## src/rtl/alu_pkg.sv

```systemverilog
// Shared definitions for the multicycle ALU: op encodings, FSM states, defaults.
package alu_pkg;

  localparam int ALU_WIDTH = 16;

  localparam logic [2:0] OP_ADD = 3'b000;
  localparam logic [2:0] OP_SUB = 3'b001;
  localparam logic [2:0] OP_MUL = 3'b010;
  localparam logic [2:0] OP_DIV = 3'b011;

  // Result reported for any divide by zero, regardless of operand signs.
  localparam logic [15:0] DIV0_RESULT = 16'hFFFF;

  typedef enum logic [1:0] {
    S_IDLE    = 2'd0,
    S_MUL     = 2'd1,
    S_DIV     = 2'd2,
    S_DIV_FIX = 2'd3
  } alu_state_e;

endpackage

```

## src/rtl/seq_divider.sv

```systemverilog
// Unsigned restoring divider, one quotient bit per clock, MSB first.
// done_o is high during the cycle whose closing edge performs the last
// iteration, so quotient_o is final from the following cycle onward.
module seq_divider #(
  parameter int WIDTH = 16,
  parameter int CNT_W = 5
) (
  input  logic             clk,
  input  logic             rst,
  input  logic             start_i,
  input  logic [WIDTH-1:0] dividend_i,
  input  logic [WIDTH-1:0] divisor_i,
  output logic [WIDTH-1:0] quotient_o,
  output logic             done_o
);

  logic [WIDTH-1:0] rem_q, quo_q, dvs_q;
  logic [CNT_W-1:0] cnt_q;
  logic             busy_q;
  logic [WIDTH:0]   rem_sh, diff;

  // Shift in the next dividend bit and trial-subtract the divisor.
  always_comb begin
    rem_sh = {rem_q, quo_q[WIDTH-1]};
    diff   = rem_sh - {1'b0, dvs_q};
  end

  // Quotient bits are shifted into the dividend register as it empties.
  always_ff @(posedge clk or posedge rst) begin
    if (rst) begin
      rem_q  <= '0;
      quo_q  <= '0;
      dvs_q  <= '0;
      cnt_q  <= '0;
      busy_q <= 1'b0;
    end else if (start_i) begin
      rem_q  <= '0;
      quo_q  <= dividend_i;
      dvs_q  <= divisor_i;
      cnt_q  <= '0;
      busy_q <= 1'b1;
    end else if (busy_q) begin
      if (!diff[WIDTH]) begin
        rem_q <= diff[WIDTH-1:0];
        quo_q <= {quo_q[WIDTH-2:0], 1'b1};
      end else begin
        rem_q <= rem_sh[WIDTH-1:0];
        quo_q <= {quo_q[WIDTH-2:0], 1'b0};
      end
      cnt_q <= cnt_q + 1'b1;
      if (cnt_q == CNT_W'(WIDTH-1)) busy_q <= 1'b0;
    end
  end

  assign quotient_o = quo_q;
  assign done_o     = busy_q && (cnt_q == CNT_W'(WIDTH-1));

endmodule

```

## src/rtl/multicycle_alu.sv

```systemverilog
// Multicycle ALU: single-cycle ADD/SUB, 16-step shift-add MUL, restoring DIV
// (via seq_divider) plus a sign-fix cycle. done is a level held until the
// next accepted start. Optional ALU_FLAGS_EN adds zero/neg/div0 outputs.
module multicycle_alu
  import alu_pkg::*;
#(
  parameter int WIDTH = ALU_WIDTH,
  parameter int CNT_W = 5
) (
  input  logic             clk,
  input  logic             rst,
  input  logic             start,
  input  logic [2:0]       op,
  input  logic [WIDTH-1:0] a,
  input  logic [WIDTH-1:0] b,
  output logic [WIDTH-1:0] result,
  output logic             done,
  output logic             busy
`ifdef ALU_FLAGS_EN
  ,
  output logic             zero,
  output logic             neg,
  output logic             div0
`endif
);

  alu_state_e       state_q, state_d;
  logic [CNT_W-1:0] cnt_q, cnt_d;
  logic [WIDTH-1:0] mcand_q, mcand_d, mplier_q, mplier_d, acc_q, acc_d, acc_nxt;
  logic [WIDTH-1:0] result_q, result_d;
  logic             done_q, done_d, busy_q, busy_d;
  logic             qsign_q, qsign_d, divz_q, divz_d;
  logic             div_start, div_done;
  logic [WIDTH-1:0] a_mag, b_mag, quo;

  assign a_mag = a[WIDTH-1] ? (~a + 1'b1) : a;
  assign b_mag = b[WIDTH-1] ? (~b + 1'b1) : b;

  seq_divider #(.WIDTH(WIDTH), .CNT_W(CNT_W)) u_div (
    .clk        (clk),
    .rst        (rst),
    .start_i    (div_start),
    .dividend_i (a_mag),
    .divisor_i  (b_mag),
    .quotient_o (quo),
    .done_o     (div_done)
  );

  // State register and datapath registers.
  always_ff @(posedge clk or posedge rst) begin
    if (rst) begin
      state_q  <= S_IDLE;
      cnt_q    <= '0;
      mcand_q  <= '0;
      mplier_q <= '0;
      acc_q    <= '0;
      result_q <= '0;
      done_q   <= 1'b0;
      busy_q   <= 1'b0;
      qsign_q  <= 1'b0;
      divz_q   <= 1'b0;
    end else begin
      state_q  <= state_d;
      cnt_q    <= cnt_d;
      mcand_q  <= mcand_d;
      mplier_q <= mplier_d;
      acc_q    <= acc_d;
      result_q <= result_d;
      done_q   <= done_d;
      busy_q   <= busy_d;
      qsign_q  <= qsign_d;
      divz_q   <= divz_d;
    end
  end

  // Next-state and datapath updates; starts are only accepted in IDLE.
  always_comb begin
    state_d   = state_q;
    cnt_d     = cnt_q;
    mcand_d   = mcand_q;
    mplier_d  = mplier_q;
    acc_d     = acc_q;
    result_d  = result_q;
    done_d    = done_q;
    busy_d    = busy_q;
    qsign_d   = qsign_q;
    divz_d    = divz_q;
    div_start = 1'b0;
    acc_nxt   = acc_q + (mplier_q[0] ? mcand_q : '0);
    case (state_q)
      S_IDLE: begin
        if (start) begin
          done_d = 1'b0;
          case (op)
            OP_SUB: begin
              result_d = a - b;
              done_d   = 1'b1;
            end
            OP_MUL: begin
              mcand_d  = a;
              mplier_d = b;
              acc_d    = '0;
              cnt_d    = '0;
              busy_d   = 1'b1;
              state_d  = S_MUL;
            end
            OP_DIV: begin
              div_start = 1'b1;
              qsign_d   = a[WIDTH-1] ^ b[WIDTH-1];
              divz_d    = (b == '0);
              busy_d    = 1'b1;
              state_d   = S_DIV;
            end
            default: begin  // ADD and 1xx (address generation)
              result_d = a + b;
              done_d   = 1'b1;
            end
          endcase
        end
      end
      S_MUL: begin
        acc_d    = acc_nxt;
        mcand_d  = mcand_q << 1;
        mplier_d = mplier_q >> 1;
        cnt_d    = cnt_q + 1'b1;
        // Low half of the two's-complement product is already sign-correct.
        if (cnt_q == CNT_W'(WIDTH-1)) begin
          result_d = acc_nxt;
          done_d   = 1'b1;
          busy_d   = 1'b0;
          state_d  = S_IDLE;
        end
      end
      S_DIV: begin
        if (div_done) state_d = S_DIV_FIX;
      end
      S_DIV_FIX: begin
        if (divz_q)       result_d = WIDTH'(DIV0_RESULT);
        else if (qsign_q) result_d = ~quo + 1'b1;
        else              result_d = quo;
        done_d  = 1'b1;
        busy_d  = 1'b0;
        state_d = S_IDLE;
      end
      default: state_d = S_IDLE;
    endcase
  end

  assign result = result_q;
  assign done   = done_q;
  assign busy   = busy_q;

`ifdef ALU_FLAGS_EN
  logic zero_q, zero_d, neg_q, neg_d, div0_q, div0_d;

  // Flags follow result: cleared on accepted start, set when result is written.
  always_comb begin
    zero_d = zero_q;
    neg_d  = neg_q;
    div0_d = div0_q;
    if (state_q == S_IDLE && start) begin
      zero_d = done_d && (result_d == '0);
      neg_d  = done_d && result_d[WIDTH-1];
      div0_d = 1'b0;
    end else if (done_d && !done_q) begin
      zero_d = (result_d == '0);
      neg_d  = result_d[WIDTH-1];
      div0_d = (state_q == S_DIV_FIX) && divz_q;
    end
  end

  // Flag registers.
  always_ff @(posedge clk or posedge rst) begin
    if (rst) begin
      zero_q <= 1'b0;
      neg_q  <= 1'b0;
      div0_q <= 1'b0;
    end else begin
      zero_q <= zero_d;
      neg_q  <= neg_d;
      div0_q <= div0_d;
    end
  end

  assign zero = zero_q;
  assign neg  = neg_q;
  assign div0 = div0_q;
`endif

endmodule

```

## config.mk

```make
export PLATFORM = ihp-sg13g2
export DESIGN_NAME = multicycle_alu
export DESIGN_NICKNAME = d
export VERILOG_FILES = /design/src/rtl/alu_pkg.sv /design/src/rtl/seq_divider.sv /design/src/rtl/multicycle_alu.sv
export SDC_FILE = /design/constraint.sdc
export NUM_CORES = 1
export LEC_CHECK = 0
export ABC_AREA = 1
export BUFFER_PORTS_ARGS = -buffer_cell sg13g2_buf_2
export CAP_MARGIN = 25
export CORE_ASPECT_RATIO = 0.75
export CORE_MARGIN = 18
export CORE_UTILIZATION = 55
export CTS_BUF_LIST = sg13g2_buf_8
export DETAILED_ROUTE_END_ITERATION = 10
export MAX_ROUTING_LAYER = Metal4
export PLACE_DENSITY = 0.85
export SLEW_MARGIN = 20
export SYNTH_ARGS = -nofsm -noshare
export SYNTH_HDL_FRONTEND = slang
export SYNTH_SLANG_ARGS = --single-unit
```

## constraint.sdc

```tcl
create_clock -name clk -period 4.4 [get_ports clk]
set_clock_uncertainty 0.05 [all_clocks]
set_input_delay 0.44 -clock clk [delete_from_list [all_inputs] [get_ports clk]]
set_output_delay 0.44 -clock clk [all_outputs]
set_load 0.02 [all_outputs]
```

## Word-level counts from Yosys, hierarchy flattened

Cells that the tools add are included.

- Reduce and logical (&&, ||, !) cells: 13
- Muxes and demuxes: 48
- Bitwise operators: 4
- $add $sub $neg: 9
- Eq/ne operators: 15

Operator list:

| operator | count |
|---|---|
| two-way mux 16 bit | 18 |
| case mux 16 bit (2 select lines) | 4 |
| adder 16 x 1 -> 16 bit (second input constant) | 3 |
| inverter 16 bit | 3 |
| case mux 16 bit (3 select lines) | 1 |
| adder 16 bit | 2 |
| two-way mux 5 bit | 4 |
| subtractor 17 x 16 -> 17 bit | 1 |
| zero test 16 bit | 1 |
| subtractor 16 bit | 1 |
| two-way mux 1 bit | 13 |
| AND reduction 4 bit | 3 |
| adder 5 x 1 -> 5 bit (second input constant) | 2 |
| == test 5 x 4 -> 1 bit (second input constant) | 2 |
| inequality test 2 bit (second input constant) | 5 |
| case mux 5 bit (2 select lines) | 1 |
| AND reduction 3 bit | 3 |
| case mux 2 bit (4 select lines) | 1 |
| == test 3 x 2 -> 1 bit (second input constant) | 2 |
| two-way mux 2 bit | 3 |
| case mux 1 bit (3 select lines) | 2 |
| == test 2 bit (second input constant) | 2 |
| case mux 2 bit (2 select lines) | 1 |
| nonzero test 2 bit | 2 |
| 9 further kinds | 9 |

- Register bits: 129
- Output and inout bits: 18
- Bits of input ports: 38
- Logic and storage cells: 104

## Logic depth before layout (Yosys ltp)

Gate-level depths: netlist (run 1).

- Word-level depth: 5
- Gate-level depth with buffers: 26

## Cells and area by module

Synthesis (run 1) repeated with hierarchy kept, for this count alone.

- Cells, all modules: 1259
- Area, all modules: 16100.2 um^2

Modules (own cells, without submodules):

| module | area an instance (um^2) | instances | cells an instance | sequential area each (um^2) |
|---|---|---|---|---|
| multicycle_alu | 10612.0 | 1 | 873 | 3674.2 |
| seq_divider | 5488.3 | 1 | 386 | 2645.4 |

## Least setup slack after synthesis (run 1)

OpenSTA, ideal clock, no wires.

- Kind: input to register
- From: input b[0]
- To: register result_q[15], in the netlist result[15]
- Path buffers: 0
- Arrival time: 2.100 ns
- Stages: 24
- Slack: 2.129 ns
- Cells stage by stage: nor2_2 > nand2_2 > nor2_2 > nand3_1 > nor3_2 > nand2_2 > nor2_2 > inv_2 > nor2_2 > inv_2 > nor2_2 > inv_2 > nor3_2 > nor2_2 > inv_2 > a21oi_2 > nand2_2 > nor2b_2 > nand3_1 > nand2_2 > nand2_2 > nand2_2 > nand3_1 > a21oi_2

- Word-level cells in the longest chain between the ends: 4
- Elaborated cells between the ends (all ways): 5

RTL lines:

| item | RTL line | source |
|---|---|---|
| start, declared | multicycle_alu.sv:15 | `input logic [WIDTH-1:0] b,` |
| adder 16 bit / subtractor 16 bit (equally long branches) | multicycle_alu.sv:115, multicycle_alu.sv:96 |  |
| case mux 16 bit (2 select lines) (*) | multicycle_alu.sv:94 | `case (op)` |
| two-way mux 16 bit (*) | multicycle_alu.sv:92 | `if (start) begin` |
| case mux 16 bit (3 select lines) (*) | multicycle_alu.sv:90 | `case (state_q)` |
| end signal, assigned | multicycle_alu.sv:68 | `result_q <= result_d;` |
| end, declared | multicycle_alu.sv:30 | `logic [WIDTH-1:0] result_q, result_d;` |

Every way passes the cells marked *; elsewhere a longest branch is shown, timed or not. The select of a mux whose other input is x is not followed.
A chain may end at the register's enable or synchronous reset.

## Final worst setup path (run 1)

- From: register mplier_q[0]
- To: register result_q[15], in the netlist result[15]

- Word-level cells in the longest chain between the ends: 4

RTL lines:

| item | RTL line | source |
|---|---|---|
| start, declared | multicycle_alu.sv:29 | `logic [WIDTH-1:0] mcand_q, mcand_d, mplier_q, mplier_d, acc_q, acc_d, acc_nxt;` |
| start signal, assigned | multicycle_alu.sv:66 | `mplier_q <= mplier_d;` |
| two-way mux 16 bit | multicycle_alu.sv:89 | `acc_nxt = acc_q + (mplier_q[0] ? mcand_q : '0);` |
| adder 16 bit | multicycle_alu.sv:89 |  |
| two-way mux 16 bit | multicycle_alu.sv:127 | `if (cnt_q == CNT_W'(WIDTH-1)) begin` |
| case mux 16 bit (3 select lines) | multicycle_alu.sv:90 |  |

Every way passes these cells. The select of a mux whose other input is x is not followed.

==> impl_metrics.toml, run 1 <==
[clock_network]
cts_setup_buffers = 0
cts.sinks = 129
cts_tree = "built"
cts_max_path_buffers = 3
post_cts_resized = 0
clock_latency_ps = 300
htree_levels = 5
cts_buffers = 49
postCtsHoldBufs = 0
root_buffer = "buf_8"
clk_pin_slew_ps = 20

[floorplan]
die_area_sq_mm = 0.0425
die_x_microns = 232
taps = 0
rows = 38
start_util = 0.565
core_sq_mm = 0.0281
die_h_microns = 183
io_pins = 56

[route]
wl_per_cell_microns = 24.4
final_antenna_net_count = 0
wl_microns = 33700
drtIter0Drc = 450
vias = 8664
dr.pass1.iters = 4
via_per_inst = 6.28
drcViolationCount = 0

[synth]
syn_inst = 1243
synth_most_common_cell = "nand2_1"
ys_seq_elements = 129
yosys_warnings = 1
synth.area.top_cells = "dfrbpq_1 (40%), nand2_1 (8.9%), o21ai_1 (7.7%), a21oi_1 (6.5%), inv_1 (5.7%)"
synth_ff_type = "dfrbpq_1"
synth_top_cells_by_count = "nand2_1 (195), inv_1 (167), o21ai_1 (135)"
yosys.area.top_type = "dfrbpq_1"
yosysUniqueCellTypes = 33
synth_top_area_frac = 0.399
yosysSeqAreaShare = 0.399
syn-num-nets = 1281
netlist_area_sq_mm = 0.0159
syn_area_per_cell_sq_um = 12.8

[min_path]
whs_path_depth = 2
min-delay-path-class = "flip-flop to flip-flop"

[pwr]
combPwrFrac = 0.372
power_frac_clock = 0.198
netSwitchingFraction = 0.341
pwr-share-seq = 0.430
internal_power_w = 0.00404
leakage_nw = 750
switchingPower_w = 0.00209
power.density_mw_per_mm2 = 348
ir_worst_vdd_mv = 10.3

[sta]
relSlewSlack = 0.842
setup_viol = 0
tns_ps = 0
maxSlewViolCount = 0
timing.fmax_mhz = 372
fin_crit_ps = 2690
rsz0062_at_grt = "false"
worst_slew_pin_slew_ps = 396
hold_viol_final = 0
drv_fanout = 1
finalCritPeriodShare = 0.612

[setup_path]
cp_top_family = "simple AND/OR/NAND/NOR gates"
cp_num_buf_inv = 2
critical_path_depth = 24
cp-end-kind = "flip-flop"
r2r_cells = 24
crit_slowest_cell = "dfrbpq_1"
critPathKind = "flip-flop to flip-flop"
critPathRequiredTime_ps = 4530
crit_fanout = 7
arrival_ps = 2820
path_cells = "inv_8 > buf_1 > o21ai_1 > nand3_1 > nand2_2 > nand2_1 > nand2_2 > nand2_1 > nand2_1 > nand2_2 > nand3_1 > nand3_1 > nand3_1 > nand3_1 > nand2_1 > nand3b_1 > nand2_1 > nand3_1 > nand2_1 > nand3_1 > nand2_1 > nor2_1 > nor2b_1 > a21oi_2"
cpPeakStageDelay_ps = 320
setup.worst_path.start_class = "flip-flop"

[placement]
numPortBuffers = 55
dp_cells = 1329
hpwl_microns = 26600
place_congestion = 0.645

[grt]
grt_max_degree = 17
metal3_usage = 0.183
grt_pass1_vias = 8560
grtUsagemetal2 = 0.246
grt.metal4_usage = 0.000311
grt_pass1_wl_microns = 53700
overflow = 0
top_usage_layer = "Metal2"
track_usage = 0.147
antenna_found_initial = 0

[cells_and_area]
finalNetCount = 1418
synthToLayoutAreaGrowth_pct = 11.2
diodes = 0
layout-drive-gt1-share = 0.120
fill_cells = 1490
fin_cells = 1379

[outcome]
violations = "max-fanout violations"
status = "finished, violations left"

[flow_run]
maxCapViolations = 0
==> power groups by stage <==
stage | sequential, W | combinational [W] | clock, W
after floorplan | 0.00261 | 0.00171 | 0
after global placement | 0.00263 | 0.00215 | 0
after detailed placement | 0.00265 | 0.00223 | 0
after global routing | 0.00269 | 0.00256 | 0.00128
final | 0.00264 | 0.00228 | 0.00121
after CTS | 0.00264 | 0.00225 | 0.00122
==> cell usage in the layout, fill, tap and decap left out <==
cell      instances
xnor2_1          32
and3_1            7
a21o_2            1
o21ai_1         135
nor3_1           23
nor2b_1          17
nand2b_1         18
nand2_2          22
nor3_2            4
buf_2            55
nand3b_1         20
and2_1            3
inv_8             1
inv_2             8
nor2b_2           4
a21oi_2           7
a21oi_1         113
xor2_1            8
nor4_1            1
buf_1            85
a22oi_1          37
a221oi_1          1
dfrbpq_1        129
or2_1             4
nor2_2           15
buf_8            49
inv_1           168
a21o_1           10
nand2_1         195
nand4_1           1
mux2_1            2
nor2_1          119
nand3_1          85
==> worst register-to-register path: stages (launching register included) <==
cell	delay, ps
dfrbpq_1	320
inv_8	60
buf_1	140
o21ai_1	180
nand3_1	180
nand2_2	80
nand2_1	70
nand2_2	50
nand2_1	60
nand2_1	60
nand2_2	70
nand3_1	60
nand3_1	160
nand3_1	100
nand3_1	130
nand2_1	90
nand3b_1	140
nand2_1	80
nand3_1	100
nand2_1	80
nand3_1	80
nand2_1	50
nor2_1	50
nor2b_1	80
a21oi_2	70
==> routing by layer <==
layer,wire length (microns),share of wire
Metal5,0,0
Metal4,1750,0.052
Metal3,16200,0.48
Metal2,15700,0.47
==> state kept, by name, summed over array words and instances (netlist names), 2 cells and up <==
register	cells
cnt_q	5
u_div.rem_q	16
u_div.dvs_q	16
u_div.cnt_q	5
u_div.quotient_o	16
state_q	2
result	16
mplier_q	16
mcand_q	16
acc_q	16
==> per-stage QoR <==
step / hold slack (ps) / total power (W) / instance area, sq um / util / setup WS, ps
2_1_floorplan: 218 / 0.00432 / 15900 / - / 1500
5_1_grt: 248 / 0.00653 / 17600 / 0.628 / 1450
6_report: 241 / 0.00613 / 17600 / 0.628 / 1710
3_5_place_dp: 234 / 0.00488 / 16500 / 0.587 / 1690
4_1_cts: 242 / 0.00610 / 17600 / 0.628 / 1780
3_3_place_gp: 223 / 0.00478 / 16500 / 0.587 / 1810
==> logic make-up (layout without fill, tap and decap cells) <==
logic type / count (synthesis) / in the layout / synth area share
buffers and inverters: 230 / 366 / 0.0934
xor gates and xnor gates: 40 / 40 / 0.0366
and+or+nand+nor: 538 / 538 / 0.285
DFF: 129 / 129 / 0.399
AOI/OAI and AO/OA: 304 / 304 / 0.184
muxes: 2 / 2 / 0.00229
==> path summary, 6_finish.rpt <==
kind	start	endpoint	slack, ps
worst min-delay path	busy	busy	240
worst max register to register	mplier_q[0]	result[15]	1710
worst min register to register	busy	busy	240
min in group asynchronous	rst	u_div.rem_q[7]	480
worst max-delay path	mplier_q[0]	result[15]	1710
max in group asynchronous	rst	acc_q[3]	2810
==> area by class of cell <==
class / instances / area, sq um / area share
clock buffer: 49 / 1160 / 0.0655
clock inverter: 1 / 5.44 / 0.000309
inverter: 176 / 985 / 0.0559
multi-input combinational: 884 / 8050 / 0.457
sequential: 129 / 6320 / 0.358
timing repair buffer: 140 / 1120 / 0.0633
No activity file was read; power rests on OpenSTA's default activity.
==> run 2: changes to the inputs <==
Clock period 4.4 ns to 2.7 ns, I/O delays scaled along.
==> impl_metrics.toml, run 2 (synthesis gave the netlist of run 1 again) <==
[pwr]
ir_worst_vdd_mv = 10.6
power_frac_clock = 0.197
netSwitchingFraction = 0.343
leakage_nw = 750
power.total_w = 0.0101
internal_power_w = 0.00660
combPwrFrac = 0.375
switchingPower_w = 0.00345
power.density_mw_per_mm2 = 569
pwr-share-seq = 0.428

[route]
vias = 8722
dr.pass1.iters = 5
final_antenna_net_count = 0
drcViolationCount = 0
wl_per_cell_microns = 25.1
via_per_inst = 6.31
wl_microns = 34700
drtIter0Drc = 531

[sta]
maxSlewViolCount = 0
drv_fanout = 1
worst_slew_pin_slew_ps = 420
timing.fmax_mhz = 410
hold_viol_final = 0
finalCritPeriodShare = 0.904
rsz0062_at_grt = "false"
relSlewSlack = 0.833
fin_crit_ps = 2440
tns_ps = 0
setup_viol = 0
setup_slack_ps = 260

[floorplan]
start_util = 0.565
core_sq_mm = 0.0281
die_area_sq_mm = 0.0425
die_h_microns = 183
rows = 38
io_pins = 56
taps = 0
die_x_microns = 232

[grt]
grt_pass1_vias = 8691
grt_pass1_wl_microns = 54600
antenna_found_initial = 0
grt_max_degree = 17
track_usage = 0.150
overflow = 0

[clock_network]
cts_tree = "built"
htree_levels = 5
clock_latency_ps = 310
cts_buffers = 49
cts_max_path_buffers = 3
root_buffer = "buf_8"
postCtsHoldBufs = 0
cts.sinks = 129
clk_pin_slew_ps = 20

[cells_and_area]
synthToLayoutAreaGrowth_pct = 11.5
layout-drive-gt1-share = 0.123
layout_common_cells = "nand2_1 (195), inv_1 (167), o21ai_1 (135)"
diodes = 0
final_common_cell = "nand2_1"
finalNetCount = 1422
fill_cells = 1498

[setup_path]
path_cells = "inv_8 > nor3_2 > nand3_1 > nand2_2 > nand2_1 > nand2_2 > nand2_1 > nand2_1 > nand2_2 > nand3_1 > nand3_1 > nand3_1 > nand3_1 > nand2_1 > nand2_1 > nand2_1 > nand3_1 > nand2_1 > nand2_1 > and2_1 > nor3_2 > nor2b_1 > a21oi_1"
setup.worst_path.start_class = "flip-flop"
cpMostUsedCell = "nand2_1"
cp-end-kind = "flip-flop"
crit_fanout = 7
critPathRequiredTime_ps = 2820
cp_num_buf_inv = 1
cp_top_family = "simple AND/OR/NAND/NOR gates"
arrival_ps = 2560
cpPeakStageDelay_ps = 250
critPathKind = "flip-flop to flip-flop"
crit_slowest_cell = "dfrbpq_2"

[placement]
hpwl_microns = 27200
post-place-ws_ps = 171
numPortBuffers = 55
place_congestion = 0.634

[min_path]
min-delay-path-class = "primary input to flip-flop"

[outcome]
status = "finished, violations left"
violations = "max-fanout violations"

[flow_run]
maxCapViolations = 0
-- run 2: cell types whose count changed in the layout (fill, tap and decap cells not counted), sizes merged --
| cell | previous run | this run |
|---|---|---|
| buf | 189 | 193 |
-- run 2: what timing repair did --
item	4_1_cts	5_1_grt
resized for setup	0	2
endpoints found under the setup margin	0	9
setup buffers	0	3
-- run 2: tightest hold or removal path, delay by kind of cell --
| family | cells | cell delay (ps) |
|---|---|---|
| buf+inv | 1 | 80 |
| compound gates | 2 | 110 |
-- run 2: per-layer routing --
layer	global-route usage	wire, microns	part of all wire	vias up
Metal5	-	0	0	-
Metal4	0.000727	1980	0.057	0
Metal3	0.188	16800	0.48	345
Metal2	0.249	15900	0.46	3942
Metal1	-	-	-	4435
-- run 2: power groups by stage --
| stage | logic [W] | clock network, W | registers [W] |
|---|---|---|---|
| floorplan | 0.00279 | 0 | 0.00423 |
| global placement | 0.00351 | 0 | 0.00429 |
| detailed placement | 0.00365 | 0 | 0.00431 |
| CTS | 0.00369 | 0.00198 | 0.00430 |
| global route | 0.00424 | 0.00208 | 0.00438 |
| finish | 0.00377 | 0.00198 | 0.00431 |
-- run 2: final cells by class --
class | instances | area [sq um] | share of cell area
inverters | 176 | 987 | 0.0559
multi-input cells | 884 | 8050 | 0.456
clock inverters | 1 | 5.44 | 0.000308
flip-flops and latches | 129 | 6320 | 0.358
repair buffers | 144 | 1150 | 0.0650
clock buffers | 49 | 1160 | 0.0654
-- run 2: path summary, 6_finish.rpt --
check | from | endpoint | slack, ps | cells after the start
setup reg to reg | mplier_q[0] | result[14] | 260 | 23
hold reg to reg | cnt_q[4] | cnt_q[4] | 240 | 2
min in group asynchronous | rst | u_div.rem_q[2] | 230 | 2
hold / removal | a[13] | u_div.quotient_o[13] | 140 | 3
max in group asynchronous | rst | acc_q[0] | 1800 | 4
setup / recovery | mplier_q[0] | result[14] | 260 | 23
-- run 2: metrics by stage --
step                      area [sq um]  hold WS [ps]  instances   util
after floorplan                  15900           218       1243      -
after global placement           16500           223       1330  0.587
after CTS                        17600           126       1380  0.629
final                            17700           140       1383  0.630
after detailed placement         16500           235       1330  0.587
after global routing             17700           133       1383  0.630
==> run 3: changes to the inputs <==
Settings changed: PLACE_DENSITY 0.85 to 0.88.
Clock period 2.7 ns to 2.1 ns, I/O delays scaled along.
==> impl_metrics.toml, run 3 (synthesis gave the netlist of run 1 again) <==
[floorplan]
start_util = 0.565
die_h_microns = 183
core_sq_mm = 0.0281
die_x_microns = 232
rows = 38
taps = 0
io_pins = 56
die_area_sq_mm = 0.0425

[clock_network]
cts_tree = "built"
cts_max_path_buffers = 3
htree_levels = 5
cts.sinks = 129
postCtsHoldBufs = 0
cts_buffers = 49
clk_pin_slew_ps = 20
clock_latency_ps = 300
root_buffer = "buf_8"

[setup_path]
setup.worst_path.start_class = "flip-flop"
crit_fanout = 4
cp-end-kind = "flip-flop"
arrival_ps = 2440
critPathRequiredTime_ps = 2230
critPathKind = "flip-flop to flip-flop"

[outcome]
violations = "max-fanout violations, negative setup slack"
status = "finished, violations left"

[sta]
setup_viol = 26
worst_slew_pin_slew_ps = 293
relSlewSlack = 0.883
hold_viol_final = 0
rsz0062_at_grt = "true"
setup_slack_ps = -202
maxSlewViolCount = 0
fin_crit_ps = 2300
drv_fanout = 1
timing.fmax_mhz = 434
hold_ws_ps = 109
finalCritPeriodShare = 1.10
tns_ps = -3220

[cells_and_area]
final_common_cell = "buf_1"
finalNetCount = 1726
layout_common_cells = "buf_1 (361), nand2_1 (178), inv_1 (164)"
synthToLayoutAreaGrowth_pct = 28.3
diodes = 0
final_util = 0.724
layout-drive-gt1-share = 0.154

[grt]
grt_max_degree = 17
overflow = 0
track_usage = 0.190
grt_pass1_vias = 10174
grt_pass1_wl_microns = 68500
antenna_found_initial = 0

[flow_run]
maxCapViolations = 0

[route]
vias = 10816
via_per_inst = 6.41
wl_metal2_microns = 20200
drcViolationCount = 0
metal4_length_microns = 5200
wl_microns = 44200
drtIter0Drc = 1030
wl_per_cell_microns = 26.2
dr.pass1.iters = 5
metal3_length_microns = 18900
final_antenna_net_count = 0

[placement]
place_congestion = 0.655
numPortBuffers = 55
hpwl_microns = 29600

[pwr]
power.density_mw_per_mm2 = 738
ir_worst_vdd_mv = 20.0
leakage_nw = 634

[min_path]
min-delay-path-class = "primary input to flip-flop"
## run 3: report_power, final
group          internal [W]  total [W]  switching [W]
sequential          0.00499    0.00557       0.000586
combinational       0.00288    0.00686        0.00398
clock               0.00170    0.00257       0.000868
## run 3: per-layer routing
| metal | track usage | vias up | share of wire |
|---|---|---|---|
| Metal5 | - | - | 0 |
| Metal4 | 0.0224 | 0 | 0.12 |
| Metal3 | 0.206 | 805 | 0.43 |
| Metal2 | 0.337 | 4945 | 0.46 |
| Metal1 | - | 5066 | - |
## run 3: worst paths after layout
kind	from	end	slack, ps	depth (start not counted)
max in group asynchronous	rst	result[3]	1140	5
setup reg to reg	mplier_q[0]	acc_q[15]	-200	24
hold / removal	a[8]	u_div.quotient_o[8]	110	3
min in group asynchronous	rst	u_div.rem_q[11]	160	2
hold reg to reg	result[12]	result[12]	250	2
setup / recovery	mplier_q[0]	acc_q[15]	-200	24
## run 3: repair_timing
action | CTS | global route
endpoints found under the hold margin | 0 | 0
gates resized for setup | 33 | 53
setup buffers | 167 | 34
pin swaps | 23 | 35
endpoints found under the setup margin | 23 | 34
## run 3: area by class of cell
cell class | count | area [sq um]
multi-input combinational | 884 | 8280
fill | 1257 | 7730
sequential | 129 | 6330
timing repair buffer | 448 | 3550
clock buffer | 49 | 1160
inverter | 176 | 1000
clock inverter | 1 | 5.44
## run 3: critical path, cell delays in order (launching register included)
cell,delay (ps)
dfrbpq_2,220
inv_8,30
o21ai_1,110
nand3_1,130
buf_2,100
nand2_2,50
nand2_2,60
nand2_2,50
nand2_2,60
nand2_2,50
nand2_2,60
nand3_1,60
nand3_1,120
nand3_1,90
nand3_1,120
nand2_2,60
nand3b_1,120
nand2_2,60
nand3_1,130
nand2_2,70
nand3_1,100
nand2_2,50
nor2_2,40
buf_1,70
a21o_1,100
## run 3: per-stage QoR
| stage | power [W] | area (sq um) | instances | worst slack [ps] |
|---|---|---|---|---|
| floorplan | 0.00903 | 15900 | 1243 | 59.5 |
| CTS | 0.0143 | 20200 | 1695 | -16.6 |
| finish | 0.0150 | 20300 | 1687 | -202 |
| global placement | 0.0104 | 17600 | 1479 | -91.5 |
| global route | 0.0159 | 20300 | 1687 | -404 |
| detailed placement | 0.0107 | 17600 | 1479 | -208 |
